`src/rtl/instr_fetch.sv`:
```
// instr_fetch: single-outstanding instruction fetch unit with IDLE/FETCH/HOLD/TRAP FSM.
// Presents one fetched word to decode and selects the next PC from JALR/JAL/branch/sequential.
// Optional build macro: FETCH_MISALIGN_TRAP_EN -- a misaligned next PC traps (sticky
// misalign_err, FSM parks in TRAP until reset). Without it, next-PC bits [1:0] are cleared.
module instr_fetch #(
  parameter logic [31:0] RESET_PC = 32'h0000_0000
) (
  input  logic        clk,
  input  logic        rst_n,
  output logic        imem_req,
  output logic [31:0] imem_addr,
  input  logic        imem_ack,
  input  logic [31:0] imem_rdata,
  output logic [31:0] instr,
  output logic        instr_valid,
  input  logic        instr_ready,
  output logic [31:0] pc,
  output logic [31:0] pc_plus4,
  input  logic        en_branch,
  input  logic        Jump,
  input  logic        Jalr,
  input  logic [31:0] branch_target,
  input  logic [31:0] jalr_target,
  output logic        misalign_err
);

  localparam logic [31:0] NOP = 32'h0000_0013;

  typedef enum logic [1:0] {
    IDLE  = 2'd0,
    FETCH = 2'd1,
    HOLD  = 2'd2,
    TRAP  = 2'd3
  } state_t;

  state_t      r_state;
  state_t      w_state_next;
  logic [31:0] r_pc;
  logic [31:0] r_instr;
  logic        r_instr_valid;
  logic        w_fetch_done;
  logic        w_handoff;
  logic [31:0] w_target;
  logic [31:0] w_next_pc;
  logic        w_misalign;
  logic        w_unused_bits;

  // Only an ack seen while fetching completes a request; only an accepted
  // instruction in HOLD may redirect the PC.
  assign w_fetch_done = (r_state == FETCH) && imem_ack;
  assign w_handoff    = (r_state == HOLD) && instr_ready;

  // Next-PC priority: JALR (LSB cleared) over JAL/taken branch over sequential.
  always_comb begin
    w_target = r_pc + 32'd4;
    if (Jalr) begin
      w_target = {jalr_target[31:1], 1'b0};
    end else if (Jump || en_branch) begin
      w_target = branch_target;
    end
  end

`ifdef FETCH_MISALIGN_TRAP_EN
  // Keep the offending address so it can be inspected in TRAP.
  assign w_misalign = (w_target[1:0] != 2'b00);
  assign w_next_pc  = w_target;
`else
  // Word-align silently; a trap can never be requested.
  assign w_misalign = 1'b0;
  assign w_next_pc  = {w_target[31:2], 2'b00};
`endif

  // Bits that are dropped by construction in some builds.
  assign w_unused_bits = ^{jalr_target[0], w_target[1:0]};

  // FSM state register; reset forces IDLE at once, abandoning any open request.
  always_ff @(posedge clk or negedge rst_n) begin
    if (!rst_n) begin
      r_state <= IDLE;
    end else begin
      r_state <= w_state_next;
    end
  end

  // FSM next-state logic.
  always_comb begin
    w_state_next = r_state;
    case (r_state)
      IDLE:  w_state_next = FETCH;
      FETCH: if (imem_ack) w_state_next = HOLD;
      HOLD: begin
        if (instr_ready) begin
          w_state_next = w_misalign ? TRAP : FETCH;
        end
      end
      TRAP:    w_state_next = TRAP;
      default: w_state_next = IDLE;
    endcase
  end

  // PC advances only when decode accepts the presented instruction.
  always_ff @(posedge clk or negedge rst_n) begin
    if (!rst_n) begin
      r_pc <= RESET_PC;
    end else if (w_handoff) begin
      r_pc <= w_next_pc;
    end
  end

  // Capture the fetched word and track whether it is being presented.
  always_ff @(posedge clk or negedge rst_n) begin
    if (!rst_n) begin
      r_instr       <= NOP;
      r_instr_valid <= 1'b0;
    end else if (w_fetch_done) begin
      r_instr       <= imem_rdata;
      r_instr_valid <= 1'b1;
    end else if (w_handoff) begin
      r_instr_valid <= 1'b0;
    end
  end

`ifdef FETCH_MISALIGN_TRAP_EN
  logic r_misalign_err;

  // Sticky misalignment flag, cleared only by reset.
  always_ff @(posedge clk or negedge rst_n) begin
    if (!rst_n) begin
      r_misalign_err <= 1'b0;
    end else if (w_handoff && w_misalign) begin
      r_misalign_err <= 1'b1;
    end
  end

  assign misalign_err = r_misalign_err;
`else
  assign misalign_err = 1'b0;
`endif

  assign imem_req    = (r_state == FETCH);
  assign imem_addr   = r_pc;
  assign pc          = r_pc;
  assign pc_plus4    = r_pc + 32'd4;
  assign instr       = r_instr;
  assign instr_valid = r_instr_valid;

endmodule

```
`config.mk`:
```
export PLATFORM = asap7
export DESIGN_NAME = instr_fetch
export DESIGN_NICKNAME = d
export VERILOG_FILES = /design/src/rtl/instr_fetch.sv
export SDC_FILE = /design/constraint.sdc
export NUM_CORES = 1
export LEC_CHECK = 0
export BUFFER_PORTS_ARGS = -buffer_cell BUFx2_ASAP7_75t_R
export CAP_MARGIN = 20
export CORE_ASPECT_RATIO = 1.4
export CORE_MARGIN = 0.75
export CORE_UTILIZATION = 43
export CORNER = BC
export CTS_CLUSTER_DIAMETER = 10
export DETAILED_ROUTE_END_ITERATION = 8
export GPL_ROUTABILITY_DRIVEN = 0
export HOLD_SLACK_MARGIN = 6.0
export MAX_ROUTING_LAYER = M5
export PLACE_DENSITY = 0.74
export SYNTH_ARGS = -nofsm -noshare
export SYNTH_HDL_FRONTEND = slang
export SYNTH_SLANG_ARGS = --single-unit
```
`constraint.sdc`:
```
# times in ps, capacitances in fF
create_clock -name clk -period 299 [get_ports clk]
set_clock_uncertainty 15 [all_clocks]
set_input_delay 29.9 -clock clk [delete_from_list [all_inputs] [get_ports clk]]
set_output_delay 29.9 -clock clk [all_outputs]
set_load 1 [all_outputs]
```
==> summary.txt, run 1 <==
Drt
  • Detailed-route wire length per cell: 1.84 um
  • Remaining DRCs: 0
  • Remaining antenna violation count: 0
  • Vias per cell: 6.13
  • Vias: 6,542
  • Total routed wirelength: 1960 um
  • Number of DRC violations after detailed-routing iteration 0: 86
  • First-pass detailed-route iteration total: 4

STA
  • Final hold violations: 0
  • Maximum achievable frequency: 3370 MHz
  • Worst setup margin: 2.39 ps
  • Tightest slew margin relative to the limit: 66.4%
  • Max-slew violation count: 0
  • Post-route clock period utilization: 99.2%
  • WHS: 7.56 ps
  • Transition time at the pin with the least slew margin: 107 ps
  • # setup viols final: 0
  • Setup repair after global routing missed its margin: true
  • Minimum clock period: 297 ps

Min path
  • Instance count along the most critical hold path: 5
  • Hold/Removal Path Class: in2reg

Pwr
  • Leakage component of the power: 55.7 nW
  • Maximum resistive drop on vdd: 9.71 mV
  • P per Cell Area: 25,400 mW/mm2
  • Total power of the final layout: 2.52 mW

Worst setup path
  • CP Class: reg2out
  • Data required time at the worst endpoint: 254 ps
  • CP endpoint kind: primary output
  • Crit path cell chain: OR5x1 -> OR4x2 -> BUFx3 -> NOR3x2 -> XNOR2x2 -> BUFx2
  • Top cell family by delay on the critical path: simple AND/OR/NAND/NOR gates
  • Total stage count of the critical path: 6
  • Data arrival at the endpoint of the critical path: 252 ps
  • Element type at the critical path start: flop
  • Maximum fanout along the worst path: 4
  • Biggest cell delay along the critical path: 45 ps
  • Buffering stage count on the worst path with inverters included: 2
  • Critical path's slowest cell: DFFASRHQNx1
  • Worst R2R Path Depth: 7

Floorplan
  • Rows: 53
  • Number of primary I/O pins: 234
  • Die Width: 11.9 um
  • Vertical extent of the die: 16.1 um
  • Initial Util: 43.9%
  • Core Area: 148 um2
  • Die footprint: 191 um2

Clock network
  • Clock latency on the worst-skew pair: 47 ps
  • Total CTS buffers: 9
  • Clock tree sinks: 65
  • Root buffer cell: BUFx4
  • TritonCTS clock tree: done
  • Clock transition at the registers of the reported paths: 18 ps
  • H-tree depth reported by CTS: 3
  • Clk buf depth: 2

Final layout
  • Final cell count without fillers: 1,067
  • Proportion of layout cells with a drive suffix above 1: 55.0%
  • Utilization after layout: 67.0%
  • P&R area growth vs syn: 52.7%
  • Leading cell types in the layout, fill and taps excluded: 389 x BUFx2, 73 x INVx1, 65 x DFFASRHQNx1, 65 x TIEHIx1, 62 x AO21x1
  • Number of inserted diodes: 0
  • Final net count: 1,059
  • Most frequent standard cell in the layout excluding fill and tap cells: BUFx2

Synth
  • Number of cells produced by synthesis: 523
  • Proportion of synthesized flip-flops having asynchronous set or reset: 100%
  • Synth Warn #: 1
  • #FFs+latches synth: 65
  • Summed instance area of the synthesized netlist: 65.1 um2
  • Synth cell types: 36
  • Mean cell area of the mapped netlist: 0.125 um2
  • Fraction of the yosys area taken by sequential cells: 37.8%
  • Most used DFF post-synth: DFFASRHQNx1

Global routing
  • Remaining global-route overflow: 0
  • Total global-route track usage: 16.2%
  • GR Util M3: 26.3%
  • Most used routing layer in global routing: M2
  • M2 Usage GRT: 26.7%
  • Global-route wire length before repair: 3100 um
  • Largest net degree at the start of global routing: 40
  • Number of global-route vias before repair: 6,520
  • Global-route track usage on M4: 3.75%

Place
  • Count of buffers from port buffering: 222
  • Pre-CTS setup slack: 33.1 ps
  • Half-perimeter wire length after placement: 1350 um
  • Placed cells: 869

Job
  • Maximum capacitance violations: 0

Status
  • Status: finished, final reports clean
-- synth_stat cells (5+ instances only) --
library cell,n,share of area [%]
AO21x1,62,8.3
AND2x2,27,3.6
AND4x1,5,0.78
BUFx2,66,7.4
OAI21x1,19,3.4
NOR2x1,37,5.0
OR2x2,7,0.94
OR4x1,18,2.8
OA211x2,10,1.8
OR3x1,25,3.4
OA21x2,22,3.4
AO221x1,7,1.6
AND3x1,14,1.9
XNOR2x2,10,2.5
DFFASRHQNx1,65,38
INVx1,73,4.9
AOI21x1,10,1.8
NAND2x1,15,2.0
-- worst min-delay path: stages --
cell and delay, ps:
BUFx2 10, OA21x2 16, OAI21x1 6, AOI22x1 7
BUFx2 13
-- metrics by stage --
| step | instance area, um2 | setup TNS [ps] |
|---|---|---|
| after global placement | 83.9 | 0 |
| final | 99.4 | 0 |
| after floorplan | 68.2 | 0 |
| after detailed placement | 83.9 | 0 |
| after global routing | 99.4 | -5.12 |
| after CTS | 98.7 | -16.4 |
-- where the power goes --
part,switching (mW),internal (mW)
Combinational,0.660,0.880
Sequential,0.162,0.563
Clock,0.128,0.127
-- per-layer routing --
metal | routed length, um | up-vias
M2 | 660 | 3398
M6 | 0 | 0
M4 | 230 | 109
M3 | 985 | 531
M1 | - | 2504
M7 | 0 | -
M5 | 85 | 0
-- flip-flops by register name (all words and copies together) (netlist names) --
signal,cells
instr_valid,1
r_state,2
instr,32
imem_addr,30
-- what timing repair did --
action | CTS | global route
hold buffers | 170 | 0
endpoints found under the setup margin | 14 | 10
setup buffers | 5 | 7
pin swaps | 10 | 5
resized for setup | 6 | 0
endpoints found under the hold margin | 95 | 0
-- area by class of cell --
type,count,area (um2)
Inverter,73,3.19
Sequential cell,65,24.6
Tie cell,72,3.15
Fill cell,722,49.0
Timing Repair Buffer,422,31.5
Clock buffer,11,1.39
Multi-Input combinational cell,313,32.0
Clock inverter,5,0.437
Tap cell,106,3.09
-- cell families (layout without fill, tap and decap cells) --
| kind of cell | Yosys count | in the layout | synth area share, % |
|---|---|---|---|
| and+or+nand+nor | 158 | 158 | 22.4 |
| xor gates and xnor gates | 12 | 12 | 2.98 |
| AOI/OAI and AO/OA | 143 | 143 | 23.6 |
| other | 2 | 72 | 0.134 |
| DFF | 65 | 65 | 37.8 |
| buffers and inverters | 143 | 511 | 13.1 |
-- path summary, 6_finish.rpt --
kind | start | endpoint | slack (ps)
min in group asynchronous | rst_n | instr[0] | 15
worst max-delay path | imem_addr[5] | pc_plus4[30] | 2
worst min-delay path | branch_target[26] | imem_addr[26] | 8
worst max register to register | imem_addr[5] | imem_addr[26] | 39
max in group asynchronous | rst_n | imem_addr[18] | 206
worst min register to register | instr_valid | instr_valid | 33
(Power assumes the default switching activity.)
==> inputs of run 2 (changes only) <==
--- a/config.mk
+++ b/config.mk
@@ -16,7 +16,7 @@
 export GPL_ROUTABILITY_DRIVEN = 0
 export HOLD_SLACK_MARGIN = 6.0
 export MAX_ROUTING_LAYER = M5
-export PLACE_DENSITY = 0.74
+export PLACE_DENSITY = 0.75
 export SYNTH_ARGS = -nofsm -noshare
 export SYNTH_HDL_FRONTEND = slang
 export SYNTH_SLANG_ARGS = --single-unit
==> summary.txt, run 2 (same netlist as run 1, synthesis figures left out) <==
Global routing
  • Largest net degree at the start of global routing: 51
  • Global-route wire length before repair: 3050 um
  • Remaining global-route overflow: 0
  • Number of global-route vias before repair: 6,511
  • Total global-route track usage: 15.9%

Clock network
  • H-tree depth reported by CTS: 3
  • Clock transition at the registers of the reported paths: 17 ps
  • Root buffer cell: BUFx4
  • Clock tree sinks: 65
  • Total CTS buffers: 9
  • Clock latency on the worst-skew pair: 47 ps
  • TritonCTS clock tree: done
  • Clk buf depth: 2

STA
  • Minimum clock period: 298 ps
  • Tightest slew margin relative to the limit: 42.7%
  • Final hold violations: 0
  • Setup repair after global routing missed its margin: true
  • Worst setup margin: 0.819 ps
  • Post-route clock period utilization: 99.7%
  • # setup viols final: 0
  • Total negative slack for setup checks: 0 ps
  • Maximum achievable frequency: 3350 MHz
  • Transition time at the pin with the least slew margin: 183 ps
  • Max-slew violation count: 0
  • WHS: 7.29 ps

Place
  • Pre-CTS setup slack: 28.8 ps
  • Count of buffers from port buffering: 222
  • Post-Place Cell Area: 84.1 um2
  • Half-perimeter wire length after placement: 1360 um
  • Placed cells: 871

Drt
  • Total routed wirelength: 1950 um
  • Remaining DRCs: 0
  • Number of DRC violations after detailed-routing iteration 0: 93
  • Remaining antenna violation count: 0
  • Vias per cell: 6.24
  • Routed wire length on M4: 237 um
  • Detailed-route wire length per cell: 1.83 um
  • Vias: 6,636
  • M3 Wirelength: 970 um
  • First-pass detailed-route iteration total: 4
  • WL M2: 640 um

Final layout
  • Most frequent standard cell in the layout excluding fill and tap cells: BUFx2
  • Area taken by flip-flops and latches: 24.6 um2
  • Utilization after layout: 66.7%
  • Leading cell types in the layout, fill and taps excluded: 382 x BUFx2, 73 x INVx1, 65 x DFFASRHQNx1, 65 x TIEHIx1, 62 x AO21x1
  • Max FFs per register: 32
  • Count of fill cells added during filler insertion: 751
  • Proportion of layout cells with a drive suffix above 1: 54.8%
  • Fin area: 99.0 um2
  • Final cell count without fillers: 1,063
  • Number of inserted diodes: 0
  • P&R area growth vs syn: 52.0%
  • Final net count: 1,055
  • Total area of multi-input combinational cells: 31.9 um2

Worst setup path
  • CP endpoint kind: primary output
  • Maximum fanout along the worst path: 5
  • CP Class: reg2out
  • Element type at the critical path start: flop
  • Data arrival at the endpoint of the critical path: 253 ps
  • Data required time at the worst endpoint: 254 ps

Floorplan
  • Vertical extent of the die: 16.1 um
  • Die Width: 11.9 um
  • Core Area: 148 um2
  • Die footprint: 191 um2
  • Rows: 53
  • Number of primary I/O pins: 234
  • Initial Util: 43.9%

Pwr
  • Total power of the final layout: 2.50 mW
  • P per Cell Area: 25,200 mW/mm2
  • Leakage component of the power: 55.6 nW
  • Maximum resistive drop on vdd: 8.93 mV

Job
  • Maximum capacitance violations: 0

Status
  • Status: finished, final reports clean

Min path
  • Hold/Removal Path Class: in2reg
## run 2: critical path: stages, from the launching register on
cell,delay (ps)
DFFASRHQNx1,45
OR5x1,43
OR4x2,40
OR4x1,34
NAND2x1,13
AND2x2,18
BUFx3,12
## run 2: final timing paths
path	from	cells after the start	slack, ps	endpoint
worst max-delay path	imem_addr[2]	6	0.8	pc_plus4[22]
worst min-delay path	branch_target[26]	5	7	imem_addr[26]
worst max register to register	imem_addr[9]	7	45	imem_addr[20]
worst min register to register	instr_valid	2	34	instr_valid
max in group asynchronous	rst_n	3	170	instr[13]
min in group asynchronous	rst_n	2	12	instr[29]
## run 2: area by class of cell
type / count / area share, %
Clock inverter: 5 / 0.442
Multi-Input combinational cell: 313 / 32.2
Sequential cell: 65 / 24.9
Timing Repair Buffer: 418 / 31.6
Clock buffer: 11 / 1.34
Tie cell: 72 / 3.18
Inverter: 73 / 3.23
Tap cell: 106 / 3.12
## run 2: power breakdown
group / switching, mW / leakage [nW] / total [mW] / internal, mW
Clock: 0.131 / 1.39 / 0.251 / 0.120
Sequential: 0.160 / 7.74 / 0.723 / 0.564
Combinational: 0.653 / 46.5 / 1.52 / 0.872
Total: 0.944 / 55.6 / 2.50 / 1.56
## run 2: timing repair
action                                 in CTS  in global routing
hold buffers                              161                  3
setup endpoints to repair                  12                 12
pin swaps                                   4                  5
cloned                                      0                  0
setup buffers                               5                  7
gates resized for setup                     6                  0
endpoints found under the hold margin      68                  3
## run 2: metal layers
layer	vias up	global-route usage [%]	part of all wire, %
M6	0	-	0
M5	0	4.41	5.0
M7	-	-	0
M2	3476	26.7	33
M4	109	2.51	12
M1	2497	-	-
M3	554	25.9	50
==> inputs of run 3 (changes only) <==
--- a/config.mk
+++ b/config.mk
@@ -17,6 +17,7 @@
 export HOLD_SLACK_MARGIN = 6.0
 export MAX_ROUTING_LAYER = M5
 export PLACE_DENSITY = 0.75
+export SETUP_SLACK_MARGIN = 15.0
 export SYNTH_ARGS = -nofsm -noshare
 export SYNTH_HDL_FRONTEND = slang
 export SYNTH_SLANG_ARGS = --single-unit
==> summary.txt, run 3 (same netlist as run 1, synthesis figures left out) <==
Clock network
  • Clock transition at the registers of the reported paths: 17 ps
  • Clock latency on the worst-skew pair: 47 ps
  • H-tree depth reported by CTS: 3
  • Total CTS buffers: 9
  • Clock tree sinks: 65
  • Clk buf depth: 2
  • Root buffer cell: BUFx4
  • TritonCTS clock tree: done

Worst setup path
  • Reg2reg start: imem_addr[11]
  • Data required time at the worst endpoint: 254 ps
  • Maximum fanout along the worst path: 5
  • Element type at the critical path start: flop
  • Register-to-register path setup slack: 45 ps
  • Biggest cell delay along the critical path: 45 ps
  • CP endpoint kind: primary output
  • Top cell family by delay on the critical path: simple AND/OR/NAND/NOR gates
  • Endpoint of the most critical register-to-register path: imem_addr[20]
  • Total stage count of the critical path: 6
  • Critical path's slowest cell: DFFASRHQNx1
  • CP Class: reg2out
  • Worst R2R Path Depth: 7
  • Crit path cell chain: OR5x1 -> OR4x2 -> BUFx3 -> NOR3x1 -> XNOR2x2 -> BUFx2
  • Capturing element of the worst setup path: pc_plus4[30]
  • Buffering stage count on the worst path with inverters included: 2
  • Startpoint of the most critical setup path: imem_addr[2]
  • Data arrival at the endpoint of the critical path: 253 ps

Place
  • Count of buffers from port buffering: 222
  • Half-perimeter wire length after placement: 1360 um
  • Post-Place Cell Area: 84.1 um2
  • Placed cells: 871

Drt
  • Total routed wirelength: 1960 um
  • Vias per cell: 6.16
  • Routed wire length on M4: 232 um
  • Detailed-route wire length per cell: 1.83 um
  • First-pass detailed-route iteration total: 4
  • WL M2: 649 um
  • Number of DRC violations after detailed-routing iteration 0: 92
  • Remaining antenna violation count: 0
  • Vias: 6,623
  • Remaining DRCs: 0
  • M3 Wirelength: 986 um

STA
  • Tightest slew margin relative to the limit: 41.8%
  • Max-slew violation count: 0
  • Final hold violations: 0
  • Transition time at the pin with the least slew margin: 186 ps
  • Setup repair after global routing missed its margin: true
  • # setup viols final: 0
  • Total negative slack for setup checks: 0 ps
  • Maximum achievable frequency: 3350 MHz
  • Post-route clock period utilization: 99.8%
  • Minimum clock period: 298 ps

Final layout
  • Final net count: 1,067
  • P&R area growth vs syn: 53.9%
  • Total area of multi-input combinational cells: 32.0 um2
  • Number of inserted diodes: 0
  • Most frequent standard cell in the layout excluding fill and tap cells: BUFx2
  • Final cell count without fillers: 1,075
  • Count of fill cells added during filler insertion: 754
  • Area taken by flip-flops and latches: 24.6 um2
  • Fin area: 100 um2
  • Proportion of layout cells with a drive suffix above 1: 55.4%
  • Leading cell types in the layout, fill and taps excluded: 377 x BUFx2, 72 x INVx1, 65 x DFFASRHQNx1, 65 x TIEHIx1, 62 x AO21x1
  • Max FFs per register: 32
  • Utilization after layout: 67.6%

Pwr
  • Total power of the final layout: 2.54 mW
  • Leakage component of the power: 57.3 nW
  • P per Cell Area: 25,300 mW/mm2
  • Maximum resistive drop on vdd: 9.15 mV

Floorplan
  • Core Area: 148 um2
  • Rows: 53
  • Die footprint: 191 um2
  • Initial Util: 43.9%
  • Number of primary I/O pins: 234
  • Die Width: 11.9 um
  • Vertical extent of the die: 16.1 um

Global routing
  • Number of global-route vias before repair: 6,518
  • Global-route wire length before repair: 3060 um
  • Largest net degree at the start of global routing: 51
  • Remaining global-route overflow: 0
  • Total global-route track usage: 16.0%

Min path
  • Hold/Removal Path Class: in2reg
  • Instance count along the most critical hold path: 4

Job
  • Maximum capacitance violations: 0

Status
  • Status: finished, final reports clean
run 3: cell types whose count changed in the layout (fill, tap and decap cells not counted):
cell	previous run	this run
BUFx2	382	377
INVx1	73	72
INVx3	1	2
AND2x4	0	1
BUFx3	32	48
AND2x2	27	26
BUFx6f	4	5
run 3: metal layers:
layer,up-vias,share of wire [%],track usage [%]
M1,2521,-,-
M2,3441,33,26.6
M3,548,50,26.0
M4,113,12,2.63
M5,0,4.7,4.41
M6,0,0,-
M7,-,0,-
run 3: through the flow:
| stage | worst slack (ps) | hold WS, ps |
|---|---|---|
| 6_report | 0.629 | 7.26 |
| 5_1_grt | -5.00 | 6.03 |
| 4_1_cts | -8.70 | 6.10 |
| 3_5_place_dp | 28.8 | 29.4 |
| 3_3_place_gp | 29.0 | 29.0 |
| 2_1_floorplan | 40.4 | -10.9 |
run 3: worst min-delay path by stage:
stage                       from             to  slack (ps)
5_1_grt        branch_target[12]  imem_addr[12]           6
3_5_place_dp        imem_addr[5]   imem_addr[5]          29
6_report          jalr_target[3]   imem_addr[3]           7
2_1_floorplan              rst_n       instr[0]         -11
4_1_cts           jalr_target[3]   imem_addr[3]           6
3_3_place_gp        imem_addr[5]   imem_addr[5]          29
run 3: what timing repair did:
action	CTS	global route
hold buffers	161	3
resized for setup	11	4
pin swaps	8	7
endpoints found under the hold margin	68	3
setup buffers	6	18
setup endpoints to repair	17	18
run 3: worst min-delay path, delay by kind of cell:
kind | cells | cell delay (ps)
buffers and inverters | 2 | 22
AOI/OAI and AO/OA | 2 | 29
run 3: final cells by class:
class | count | share of cell area (%)
Clock buffer | 11 | 1.32
Clock inverter | 5 | 0.436
Inverter | 73 | 3.21
Multi-Input combinational cell | 313 | 31.9
Sequential cell | 65 | 24.6
Tap cell | 106 | 3.08
Tie cell | 72 | 3.14
Timing Repair Buffer | 430 | 32.3
run 3: power by group:
part           total (mW)  switching [mW]  internal (mW)
sequential          0.720           0.157          0.564
combinational        1.57           0.664          0.902
clock               0.250           0.131          0.120
